## src/rtl/predicate_pkg.sv

```systemverilog
// Shared sizing and state encoding for the predicate-file init engine.
package predicate_pkg;

  localparam int unsigned NUM_LANES = 8;
  localparam int unsigned NUM_WARPS = 8;
  localparam int unsigned NUM_PREGS = 16;
  localparam int unsigned PR_ADDR_W = $clog2(NUM_PREGS);
  localparam int unsigned WARP_W    = $clog2(NUM_WARPS);

  typedef enum logic [1:0] {
    ST_IDLE   = 2'd0,
    ST_WRITE  = 2'd1,
    ST_VERIFY = 2'd2,
    ST_DONE   = 2'd3
  } pie_state_t;

endpackage

```

## src/rtl/predicate_init_engine.sv

```systemverilog
// Fills every predicate register of one warp with a value on the selected
// lanes, then optionally reads each register back and flags the first mismatch.
module predicate_init_engine
  import predicate_pkg::*;
#(
  parameter int unsigned NUM_LANES = predicate_pkg::NUM_LANES,
  parameter int unsigned NUM_WARPS = predicate_pkg::NUM_WARPS,
  parameter int unsigned NUM_PREGS = predicate_pkg::NUM_PREGS,
  parameter bit          VERIFY    = 1'b1
) (
  input  logic                         clk,
  input  logic                         rst,
  input  logic                         req_valid,
  output logic                         req_ready,
  input  logic [$clog2(NUM_WARPS)-1:0] req_warp,
  input  logic [NUM_LANES-1:0]         req_lane_mask,
  input  logic                         req_value,
  output logic                         done_valid,
  output logic                         done_error,
  output logic [$clog2(NUM_PREGS)-1:0] done_err_addr,
  input  logic                         pr_grant,
  output logic [$clog2(NUM_WARPS)-1:0] pr_warp_selector,
  output logic [NUM_LANES-1:0]         pr_write_en,
  output logic [$clog2(NUM_PREGS)-1:0] pr_waddr,
  output logic [NUM_LANES-1:0]         pr_wdata,
  output logic [NUM_LANES-1:0]         pr_read_en_0,
  output logic [$clog2(NUM_PREGS)-1:0] pr_raddr_0,
  input  logic [NUM_LANES-1:0]         pr_rdata_0
);

  localparam int unsigned AW = $clog2(NUM_PREGS);
  localparam int unsigned WW = $clog2(NUM_WARPS);

  pie_state_t            state_q, state_d;
  logic [AW-1:0]         cnt_q, cnt_d;
  logic [WW-1:0]         warp_q;
  logic [NUM_LANES-1:0]  mask_q;
  logic                  value_q;
  logic                  err_q, err_d;
  logic [AW-1:0]         err_addr_q, err_addr_d;
  logic                  accept;

  logic                  last_addr;
  logic [NUM_LANES-1:0]  fill;
  logic                  mismatch;

  assign last_addr = (cnt_q == AW'(NUM_PREGS - 1));
  assign fill      = {NUM_LANES{value_q}};
  assign mismatch  = |((pr_rdata_0 ^ fill) & mask_q);

  assign pr_warp_selector = warp_q;
  assign done_error       = err_q;
  assign done_err_addr    = err_addr_q;

  // State, counter, request latch and error capture registers.
  always_ff @(posedge clk or posedge rst) begin
    if (rst) begin
      state_q    <= ST_IDLE;
      cnt_q      <= '0;
      warp_q     <= '0;
      mask_q     <= '0;
      value_q    <= 1'b0;
      err_q      <= 1'b0;
      err_addr_q <= '0;
    end else begin
      state_q    <= state_d;
      cnt_q      <= cnt_d;
      err_q      <= err_d;
      err_addr_q <= err_addr_d;
      if (accept) begin
        warp_q  <= req_warp;
        mask_q  <= req_lane_mask;
        value_q <= req_value;
      end
    end
  end

  // Next-state, counter advance, port driving and read-back compare.
  always_comb begin
    state_d      = state_q;
    cnt_d        = cnt_q;
    err_d        = err_q;
    err_addr_d   = err_addr_q;
    accept       = 1'b0;
    req_ready    = 1'b0;
    done_valid   = 1'b0;
    pr_write_en  = '0;
    pr_waddr     = '0;
    pr_wdata     = '0;
    pr_read_en_0 = '0;
    pr_raddr_0   = '0;

    unique case (state_q)
      ST_IDLE: begin
        req_ready = 1'b1;
        if (req_valid) begin
          accept     = 1'b1;
          cnt_d      = '0;
          err_d      = 1'b0;
          err_addr_d = '0;
          state_d    = (req_lane_mask == '0) ? ST_DONE : ST_WRITE;
        end
      end

      ST_WRITE: begin
        // Counter only moves on granted cycles so no address is skipped.
        if (pr_grant) begin
          pr_write_en = mask_q;
          pr_waddr    = cnt_q;
          pr_wdata    = fill;
          cnt_d       = cnt_q + AW'(1);
          if (last_addr) begin
            state_d = VERIFY ? ST_VERIFY : ST_DONE;
          end
        end
      end

      ST_VERIFY: begin
        pr_read_en_0 = mask_q;
        pr_raddr_0   = cnt_q;
        cnt_d        = cnt_q + AW'(1);
        // Only the first failing address is reported.
        if (mismatch && !err_q) begin
          err_d      = 1'b1;
          err_addr_d = cnt_q;
        end
        if (last_addr) begin
          state_d = ST_DONE;
        end
      end

      ST_DONE: begin
        done_valid = 1'b1;
        state_d    = ST_IDLE;
      end

      default: state_d = ST_IDLE;
    endcase
  end

endmodule

```

## config.mk

```make
export PLATFORM = ihp-sg13g2
export DESIGN_NAME = predicate_init_engine
export DESIGN_NICKNAME = d
export VERILOG_FILES = /design/src/rtl/predicate_pkg.sv /design/src/rtl/predicate_init_engine.sv
export SDC_FILE = /design/constraint.sdc
export NUM_CORES = 1
export LEC_CHECK = 0
export BUFFER_PORTS_ARGS = -buffer_cell sg13g2_buf_2
export CAP_MARGIN = 10
export CELL_PAD_IN_SITES_DETAIL_PLACEMENT = 0
export CELL_PAD_IN_SITES_GLOBAL_PLACEMENT = 1
export CORE_ASPECT_RATIO = 0.5
export CORE_MARGIN = 22
export CORE_UTILIZATION = 25
export DETAILED_ROUTE_END_ITERATION = 8
export PLACE_DENSITY_LB_ADDON = 0.1
export SLEW_MARGIN = 0
export SYNTH_ARGS = -nofsm -noshare
export SYNTH_HDL_FRONTEND = slang
export SYNTH_SLANG_ARGS = --single-unit
```

## constraint.sdc

```tcl
create_clock -name clk -period 2.9 [get_ports clk]
set_clock_uncertainty 0.2 [all_clocks]
set_input_delay 0.29 -clock clk [delete_from_list [all_inputs] [get_ports clk]]
set_output_delay 0.29 -clock clk [all_outputs]
set_load 0.1 [all_outputs]
```

==> results of run 1 <==
-- worst paths after layout --
check                                       start                            to  slack [ns]  depth (start not counted)
min                              req_lane_mask[2]         mask_q[2]$_DFFE_PP0P_        0.08                          3
max                        state_q[0]$_DFFE_PP0P_                   pr_wdata[1]        0.96                          6
min reg2reg                state_q[0]$_DFFE_PP0P_        state_q[1]$_DFFE_PP0P_        0.09                          1
max in group asynchronous                     rst         mask_q[5]$_DFFE_PP0P_        1.80                          4
min in group asynchronous                     rst        state_q[0]$_DFFE_PP0P_        0.21                          2
max reg2reg                state_q[1]$_DFFE_PP0P_  done_err_addr[3]$_DFFE_PP0P_        1.40                          5
-- layout make-up --
type / instances / area (sq um)
Multi-Input combinational cell: 98 / 1050
Inverter: 4 / 21.8
Clock inverter: 1 / 5.44
Timing Repair Buffer: 74 / 655
Fill cell: 592 / 5800
Clock buffer: 5 / 72.6
Sequential cell: 23 / 1130
-- sequential cells by signal, indices dropped and copies added (netlist names) --
signal            flops
value_q               1
done_error            1
pr_warp_selector      3
mask_q                8
cnt_q                 4
done_err_addr         4
state_q               2
-- cell usage in the layout (no fill, tap or decap) --
master / instances
buf_4: 5
nand3_1: 4
buf_2: 65
xnor2_1: 1
and3_1: 1
nor2b_1: 2
a22oi_1: 4
nor2b_2: 1
a221oi_1: 1
buf_1: 9
a21oi_1: 3
and4_1: 1
and2_1: 26
nand2b_1: 8
o21ai_1: 8
nor2_1: 9
inv_1: 5
nor4_1: 3
nand4_1: 2
nand2_1: 6
dfrbpq_1: 23
xor2_1: 1
nand3b_1: 2
mux2_1: 15
-- Yosys cell counts (all sizes together) --
library cell  instances
a21oi                 3
a221oi                1
a22oi                 4
and2                 26
and3                  1
and4                  1
buf                  13
dfrbpq               23
inv                   4
mux2                 15
nand2                 6
nand2b                8
nand3                 4
nand3b                2
nand4                 2
nor2                  9
nor2b                 3
nor4                  3
o21ai                 8
xnor2                 1
xor2                  1
-- metal layers --
metal   global-route usage  vias to the layer above  wire length [um]
Metal5                   0                        -                 0
Metal4                   0                        0                 0
Metal3              0.0720                        0              2960
Metal2               0.105                      498              3300
Metal1                   -                      609                 -
-- metrics by stage --
stage / total power, mW / utilization
after floorplan: 1.50 / -
after global placement: 1.69 / 0.327
after detailed placement: 1.69 / 0.327
after CTS: 1.83 / 0.336
after global routing: 1.90 / 0.336
final: 1.80 / 0.336
-- cells by family (layout without fill, tap and decap cells) --
logic type,Yosys count,after routing,synth area share
AO/OA/AOI/OAI,16,16,0.0680
XOR/XNOR,2,2,0.0125
buffers and inverters,17,84,0.0618
flip-flops,23,23,0.486
multiplexers,15,15,0.117
AND/OR/NAND/NOR,65,65,0.255
-- worst reg2reg max path, stage by stage (launching register included) --
cell and delay [ns]:
dfrbpq_1 0.20, nor2b_2 0.19, nor2b_1 0.14, o21ai_1 0.08, o21ai_1 0.33, mux2_1 0.24
-- power breakdown --
part           total, mW  switching (mW)  internal, mW
combinational      0.954           0.705         0.249
sequential         0.713          0.0853         0.628
clock              0.136          0.0714        0.0647
total               1.80           0.862         0.941
==> impl_metrics.tcl, run 1 <==
set metrics [dict create \
    outcome "finished, final reports clean" \
    ctsRootBufferMaster "buf_4" \
    drv_fanout 0 \
    critPathArrivalTime_ns 1.45 \
    critPathKind "reg2out" \
    wl_per_cell_um 30.5 \
    hold_ws_ns 0.0771 \
    grt_max_degree 9 \
    p_per_area_mw_per_mm2 615 \
    antenna_found_initial 0 \
    portBuffers 65 \
    cts_tree "done" \
    worstSetupStartpointType "flop" \
    ctsHoldBuffers 0 \
    via_count 1107 \
    overflow 0 \
    ant_nets 0 \
    die-area_sq_mm 0.0202 \
    numCtsBuffers 5 \
    hold_violations 0 \
    layout.nets 230 \
    path_delay_family "buffers and inverters" \
    p_leak_nw 375 \
    hp-class "in2reg" \
    end_kind "primary output" \
    setup_ws_ns 0.961 \
    grt_pass1_wl_um 9600 \
    min_period_ns 1.94 \
    worst_path_max_delay_cell "buf_2" \
    drt_wl_total_um 6250 \
    setup_viol 0 \
    fin_area_sq_mm 0.00293 \
    diodes 0 \
    seq_area_frac_synth 0.486 \
    grt_pass1_vias 1316 \
    cts.sinks 23 \
    ys_warn_count 1 \
    synth_fp_nets 162 \
    path_cells "buf_1, nand2_1, nor2_1, buf_1, and2_1, buf_2" \
    htree_num_levels 2 \
    slew_viol_final 0 \
    io-pin-count 66 \
    drtIter0Drc 78 \
    worstMarginPinSlew_ns 0.375 \
    dr.pass1.iters 4 \
    syn2layout_area_growth_pct 26.3 \
    worst-path-buf-inv 3 \
    tns_ns 0 \
    postCtsSetupRepairBufs 0 \
    avgSynthCellArea_sq_um 16.8 \
    syn_inst 138 \
    maxCapViolations 0 \
    rsz0062_at_grt "no" \
    vdd_drop_max_mv 4.28 \
    critPathMaxFanout 8 \
    yosysTopAreaCell "dfrbpq_1" \
    taps 0 \
    clockBufferDepth 2 \
    timing.final.crit_share 0.669 \
    drive_gt1_frac 0.346 \
    rows 17 \
    cts_resized 0 \
    dpl.hpwl_um 5230 \
    place_ws_ns 1.15 \
    gp_congestion 0.526 \
    cp.required_ns 2.41 \
    clock.fmax_mhz 516 \
    start_util 0.266 \
    core_sq_mm 0.00873 \
    synth_cell_type_count 25 \
    synth_area_sq_mm 0.00232 \
    finalNonFillerCells 205 \
    die_w_um 180 \
    cts.clk_slew.worst_paths_ns 0.05 \
    die_h_um 112 \
    synth_top_cell_area_share 0.486 \
    synthTopCellsByArea "dfrbpq_1 (49%), mux2_1 (12%), and2_1 (10%), nand2b_1 (3.1%), o21ai_1 (3.1%)" \
    cpPeakStageDelay_ns 0.25 \
    drc 0 \
    placed_cells 199 \
    grt_util_all_layers 0.0431 \
    viasPerCell 5.40 \
    crit_path_frequent_cell "buf_1" \
    synth_seq_cells 23 \
    placedInstanceArea_sq_mm 0.00285 \
    worstSkewPairLatency_ns 0.19 \
    slew_headroom 0.851 \
]
Power figures use the tool's default switching activity.
==> run 2, diff against run 1 <==
- clock period: 2.9 -> 1.6 ns (I/O delays scaled with it)
==> run 2 against run 1 <==
  * Utilization rose by 8.3 points
  * Non-clock buffer count increased by 17
  * Hold slack worse by 0.029 ns
  * Count of clock-buffer cells in the layout did not move
==> impl_metrics.tcl, run 2 (synthesis results as in run 1) <==
set metrics [dict create \
    taps 0 \
    viasPerCell 5.35 \
    fin_area_sq_mm 0.00365 \
    placed_cells 203 \
    p_total_mw 3.62 \
    cpPeakStageDelay_ns 0.35 \
    critPathArrivalTime_ns 1.14 \
    cts.clk_slew.worst_paths_ns 0.05 \
    final_cell_mix "buf_2 (51), and2_1 (25), dfrbpq_1 (23), mux2_1 (15), dlygate4sd3_1 (13)" \
    grt_pass1_wl_um 9940 \
    numCtsBuffers 5 \
    ant_nets 0 \
    drv_fanout 0 \
    grt_util_all_layers 0.0447 \
    grt_max_degree 9 \
    core_sq_mm 0.00873 \
    slew_headroom 0.864 \
    placedInstanceArea_sq_mm 0.00336 \
    worstSetupStartpointType "flop" \
    die_h_um 112 \
    hold_violations 0 \
    cts_resized 0 \
    portBuffers 65 \
    maxCapViolations 0 \
    tns_ns 0 \
    min_period_ns 1.50 \
    hp-class "in2reg" \
    htree_num_levels 2 \
    slew_viol_final 0 \
    cts.sinks 23 \
    ff_latch_area_sq_mm 0.00113 \
    gp_congestion 0.547 \
    largest_reg_flops 8 \
    postCtsSetupRepairBufs 0 \
    p_leak_nw 351 \
    drive_gt1_frac 0.338 \
    dpl.hpwl_um 5360 \
    grt_pass1_vias 1362 \
    worstSkewPairLatency_ns 0.19 \
    die-area_sq_mm 0.0202 \
    dr.pass1.iters 4 \
    metal2Wirelength_um 3270 \
    top_register "mask_q" \
    cts_tree "done" \
    wl_metal3_um 3270 \
    ctsRootBufferMaster "buf_4" \
    drc 0 \
    wl_per_cell_um 29.5 \
    final.fill_count 550 \
    outcome "finished, final reports clean" \
    path_delay_family "simple AND/OR/NAND/NOR gates" \
    io-pin-count 66 \
    p_per_area_mw_per_mm2 991 \
    via_count 1188 \
    finalNonFillerCells 222 \
    start_util 0.266 \
    drt_wl_total_um 6540 \
    path_cells "nand2_1, nor2_1, and2_2, buf_16" \
    end_kind "primary output" \
    syn2layout_area_growth_pct 57.5 \
    r2r_start "mask_q[3]$_DFFE_PP0P_" \
    vdd_drop_max_mv 5.18 \
    dr_wl_metal4_um 0 \
    diodes 0 \
    hold_path_startpoint "req_valid" \
    ctsHoldBuffers 13 \
    rsz0062_at_grt "no" \
    setup_viol 0 \
    cp.required_ns 1.24 \
    rows 17 \
    multi_input_area_sq_mm 0.00106 \
    die_w_um 180 \
    mostFrequentLayoutCell "buf_2" \
    worst_path_max_delay_cell "and2_2" \
    final_core_util 0.419 \
    drtIter0Drc 42 \
    timing.final.crit_share 0.938 \
    clockBufferDepth 2 \
    critPathLaunch "state_q[0]$_DFFE_PP0P_" \
    clock.fmax_mhz 666 \
    worstMarginPinSlew_ns 0.340 \
    antenna_found_initial 0 \
    critPathMaxFanout 8 \
    overflow 0 \
    critPathKind "reg2out" \
    worst-path-buf-inv 1 \
    layout.nets 247 \
]
-- run 2: per-layer routing --
| metal | GRT usage | up-vias | share of wire |
|---|---|---|---|
| Metal5 | 0 | - | 0 |
| Metal4 | 0 | 0 | 0 |
| Metal3 | 0.0805 | 0 | 0.50 |
| Metal2 | 0.101 | 541 | 0.50 |
| Metal1 | - | 647 | - |
-- run 2: final timing paths --
| kind | endpoint | slack [ns] | cells past startpoint |
|---|---|---|---|
| max in group asynchronous | mask_q[4]$_DFFE_PP0P_ | 0.85 | 3 |
| min in group asynchronous | pr_warp_selector[0]$_DFFE_PP0P_ | 0.06 | 2 |
| min | state_q[0]$_DFFE_PP0P_ | 0.05 | 3 |
| min reg2reg | state_q[1]$_DFFE_PP0P_ | 0.12 | 1 |
| max | pr_wdata[0] | 0.1 | 4 |
| max reg2reg | done_err_addr[3]$_DFFE_PP0P_ | 0.20 | 5 |
-- run 2: layout make-up --
class,instances,area share
Clock buffer,5,0.0199
Sequential cell,23,0.308
Clock inverter,1,0.00149
Inverter,4,0.00596
Multi-Input combinational cell,98,0.289
Timing Repair Buffer,91,0.375
-- run 2: worst min-delay path, cell delays in order --
cell and delay, ns:
buf_2 0.08, nand2b_1 0.09, and3_1 0.08
-- run 2: stage by stage --
| stage | hold slack [ns] | setup slack (ns) |
|---|---|---|
| after floorplan | 0.0556 | 0.0113 |
| after global placement | 0.0833 | 0.176 |
| after detailed placement | 0.0953 | 0.151 |
| after CTS | 0.0367 | 0.0717 |
| after global routing | 0.0603 | 0.00203 |
| final | 0.0486 | 0.0991 |
-- run 2: power by group --
part | switching (mW) | total (mW) | internal, mW
Combinational | 1.33 | 2.08 | 0.751
Sequential | 0.154 | 1.29 | 1.14
Clock | 0.127 | 0.244 | 0.117
==> run 3, diff against run 2 <==
- CAP_MARGIN: 10 -> unset
- CORE_MARGIN: 22 -> unset
==> run 3 against run 2 <==
  * Wire length shrank 3.7%
  * Cell count grew 0.90%
  * Clock power is essentially flat
  * Hold slack gained 0.0052 ns
  * Non-clock buffer count grew 2
  * Maximum frequency is essentially flat
  * Via count grew 1.1%
  * First-iteration DRC count grew 120%
  * Global-route usage grew 0.63 points
  * Largest power group unchanged
==> impl_metrics.tcl, run 3 (synthesis results as in run 1) <==
set metrics [dict create \
    tns_ns 0 \
    fin_area_sq_mm 0.00384 \
    die_h_um 103 \
    drtIter0Drc 93 \
    worst-path-buf-inv 3 \
    die_w_um 171 \
    path_delay_family "buffers and inverters" \
    worstMarginPinSlew_ns 0.354 \
    timing.final.crit_share 0.937 \
    clock.fmax_mhz 667 \
    start_util 0.266 \
    finalNonFillerCells 224 \
    rsz0062_at_grt "no" \
    power.switching_mw 1.63 \
    combPwrFrac 0.583 \
    ctsRootBufferMaster "buf_4" \
    drt_wl_total_um 6300 \
    switching_share 0.439 \
    drive_gt1_frac 0.344 \
    slew_headroom 0.859 \
    power_frac_seq 0.351 \
    ff_latch_area_sq_mm 0.00113 \
    dpl.hpwl_um 5080 \
    numCtsBuffers 5 \
    core_sq_mm 0.00873 \
    placed_cells 204 \
    final_cell_mix "buf_2 (42), and2_1 (25), dfrbpq_1 (23), buf_4 (16), buf_16 (16)" \
    diodes 0 \
    p_per_area_mw_per_mm2 966 \
    grt_max_degree 9 \
    grtUsagemetal4 0 \
    p_leak_nw 345 \
    grt_pass1_wl_um 9800 \
    overflow 0 \
    htree_num_levels 2 \
    antenna_found_initial 0 \
    rows 17 \
    critPathMaxFanout 8 \
    portBuffers 65 \
    cpPeakStageDelay_ns 0.22 \
    drc 0 \
    clockBufferDepth 2 \
    hold_ws_ns 0.0539 \
    use_metal2 0.116 \
    wl_per_cell_um 28.1 \
    grt.busiest_layer "Metal2" \
    cts.sinks 23 \
    taps 0 \
    final_core_util 0.440 \
    largest_reg_flops 8 \
    cp.required_ns 1.24 \
    end_kind "primary output" \
    placedInstanceArea_sq_mm 0.00345 \
    final.fill_count 534 \
    worst_path_max_delay_cell "dfrbpq_1" \
    worstSkewPairLatency_ns 0.19 \
    vdd_drop_max_mv 8.97 \
    die-area_sq_mm 0.0177 \
    worstSetupStartpointType "flop" \
    path_cells "nor2b_2, buf_1, buf_2, and2_1, buf_4" \
    clkPwrFrac 0.066 \
    layout.nets 249 \
    cts.clk_slew.worst_paths_ns 0.04 \
    hold_violations 0 \
    slew_viol_final 0 \
    hp-class "in2reg" \
    gr-usage-metal3 0.0907 \
    critPathArrivalTime_ns 1.14 \
    via_count 1201 \
    mostFrequentLayoutCell "buf_2" \
    syn2layout_area_growth_pct 65.5 \
    p_int_mw 2.08 \
    outcome "finished, final reports clean" \
    drv_fanout 0 \
    grt_pass1_vias 1405 \
    ant_nets 0 \
    io-pin-count 66 \
    critPathKind "reg2out" \
    grt_util_all_layers 0.0510 \
    gp_congestion 0.471 \
    multi_input_area_sq_mm 0.00106 \
    viasPerCell 5.36 \
    maxCapViolations 0 \
    setup_viol 0 \
    cts_tree "done" \
    dr.pass1.iters 4 \
    min_period_ns 1.50 \
    top_register "mask_q" \
]
==> run 3: worst paths after layout <==
path / startpoint / to / slack (ns) / cells past startpoint
max: state_q[1]$_DFFE_PP0P_ / pr_read_en_0[2] / 0.10 / 5
min: req_valid / state_q[0]$_DFFE_PP0P_ / 0.05 / 3
max reg2reg: state_q[1]$_DFFE_PP0P_ / done_err_addr[3]$_DFFE_PP0P_ / 0.20 / 5
min reg2reg: done_error$_DFFE_PP0P_ / done_error$_DFFE_PP0P_ / 0.11 / 2
max in group asynchronous: rst / value_q$_DFFE_PP0P_ / 0.81 / 3
min in group asynchronous: rst / pr_warp_selector[0]$_DFFE_PP0P_ / 0.11 / 2
==> run 3: what timing repair did <==
action                                  CTS  global route
setup buffers                             1             0
resized for setup                         0            10
endpoints found under the hold margin    13             0
hold buffers                             13             0
cloned                                    0             0
pin swaps                                 1             0
endpoints found under the setup margin    8            10
==> run 3: layout make-up <==
type | count | share of cell area
Timing Repair Buffer | 93 | 0.406
Clock buffer | 5 | 0.0189
Sequential cell | 23 | 0.293
Clock inverter | 1 | 0.00142
Inverter | 4 | 0.00567
Multi-Input combinational cell | 98 | 0.275
==> run 3: power by group through the flow <==
stage	logic (mW)	clock network, mW	registers [mW]
2_1_floorplan	1.20	0	1.52
3_3_place_gp	2.11	0	1.31
3_5_place_dp	2.11	0	1.32
4_1_cts	2.16	0.253	1.31
5_1_grt	2.28	0.279	1.34
6_report	2.16	0.244	1.30
==> run 3: tightest hold or removal path: cells and delay by family <==
family | cells | cell delay (ns)
buf+inv | 1 | 0.08
simple gates | 2 | 0.17
==> run 3: metal layers <==
layer   share of wire  vias up  wire length [um]
Metal5              0        -                 0
Metal4         0.0017        0                11
Metal3           0.49        4              3100
Metal2           0.51      543              3190
Metal1              -      654                 -
==> run 3: metrics by stage <==
step / setup slack [ns] / total power [mW]
2_1_floorplan: 0.0113 / 2.72
3_3_place_gp: 0.169 / 3.42
3_5_place_dp: 0.180 / 3.43
4_1_cts: 0.0242 / 3.72
5_1_grt: 0.00421 / 3.89
6_report: 0.100 / 3.71
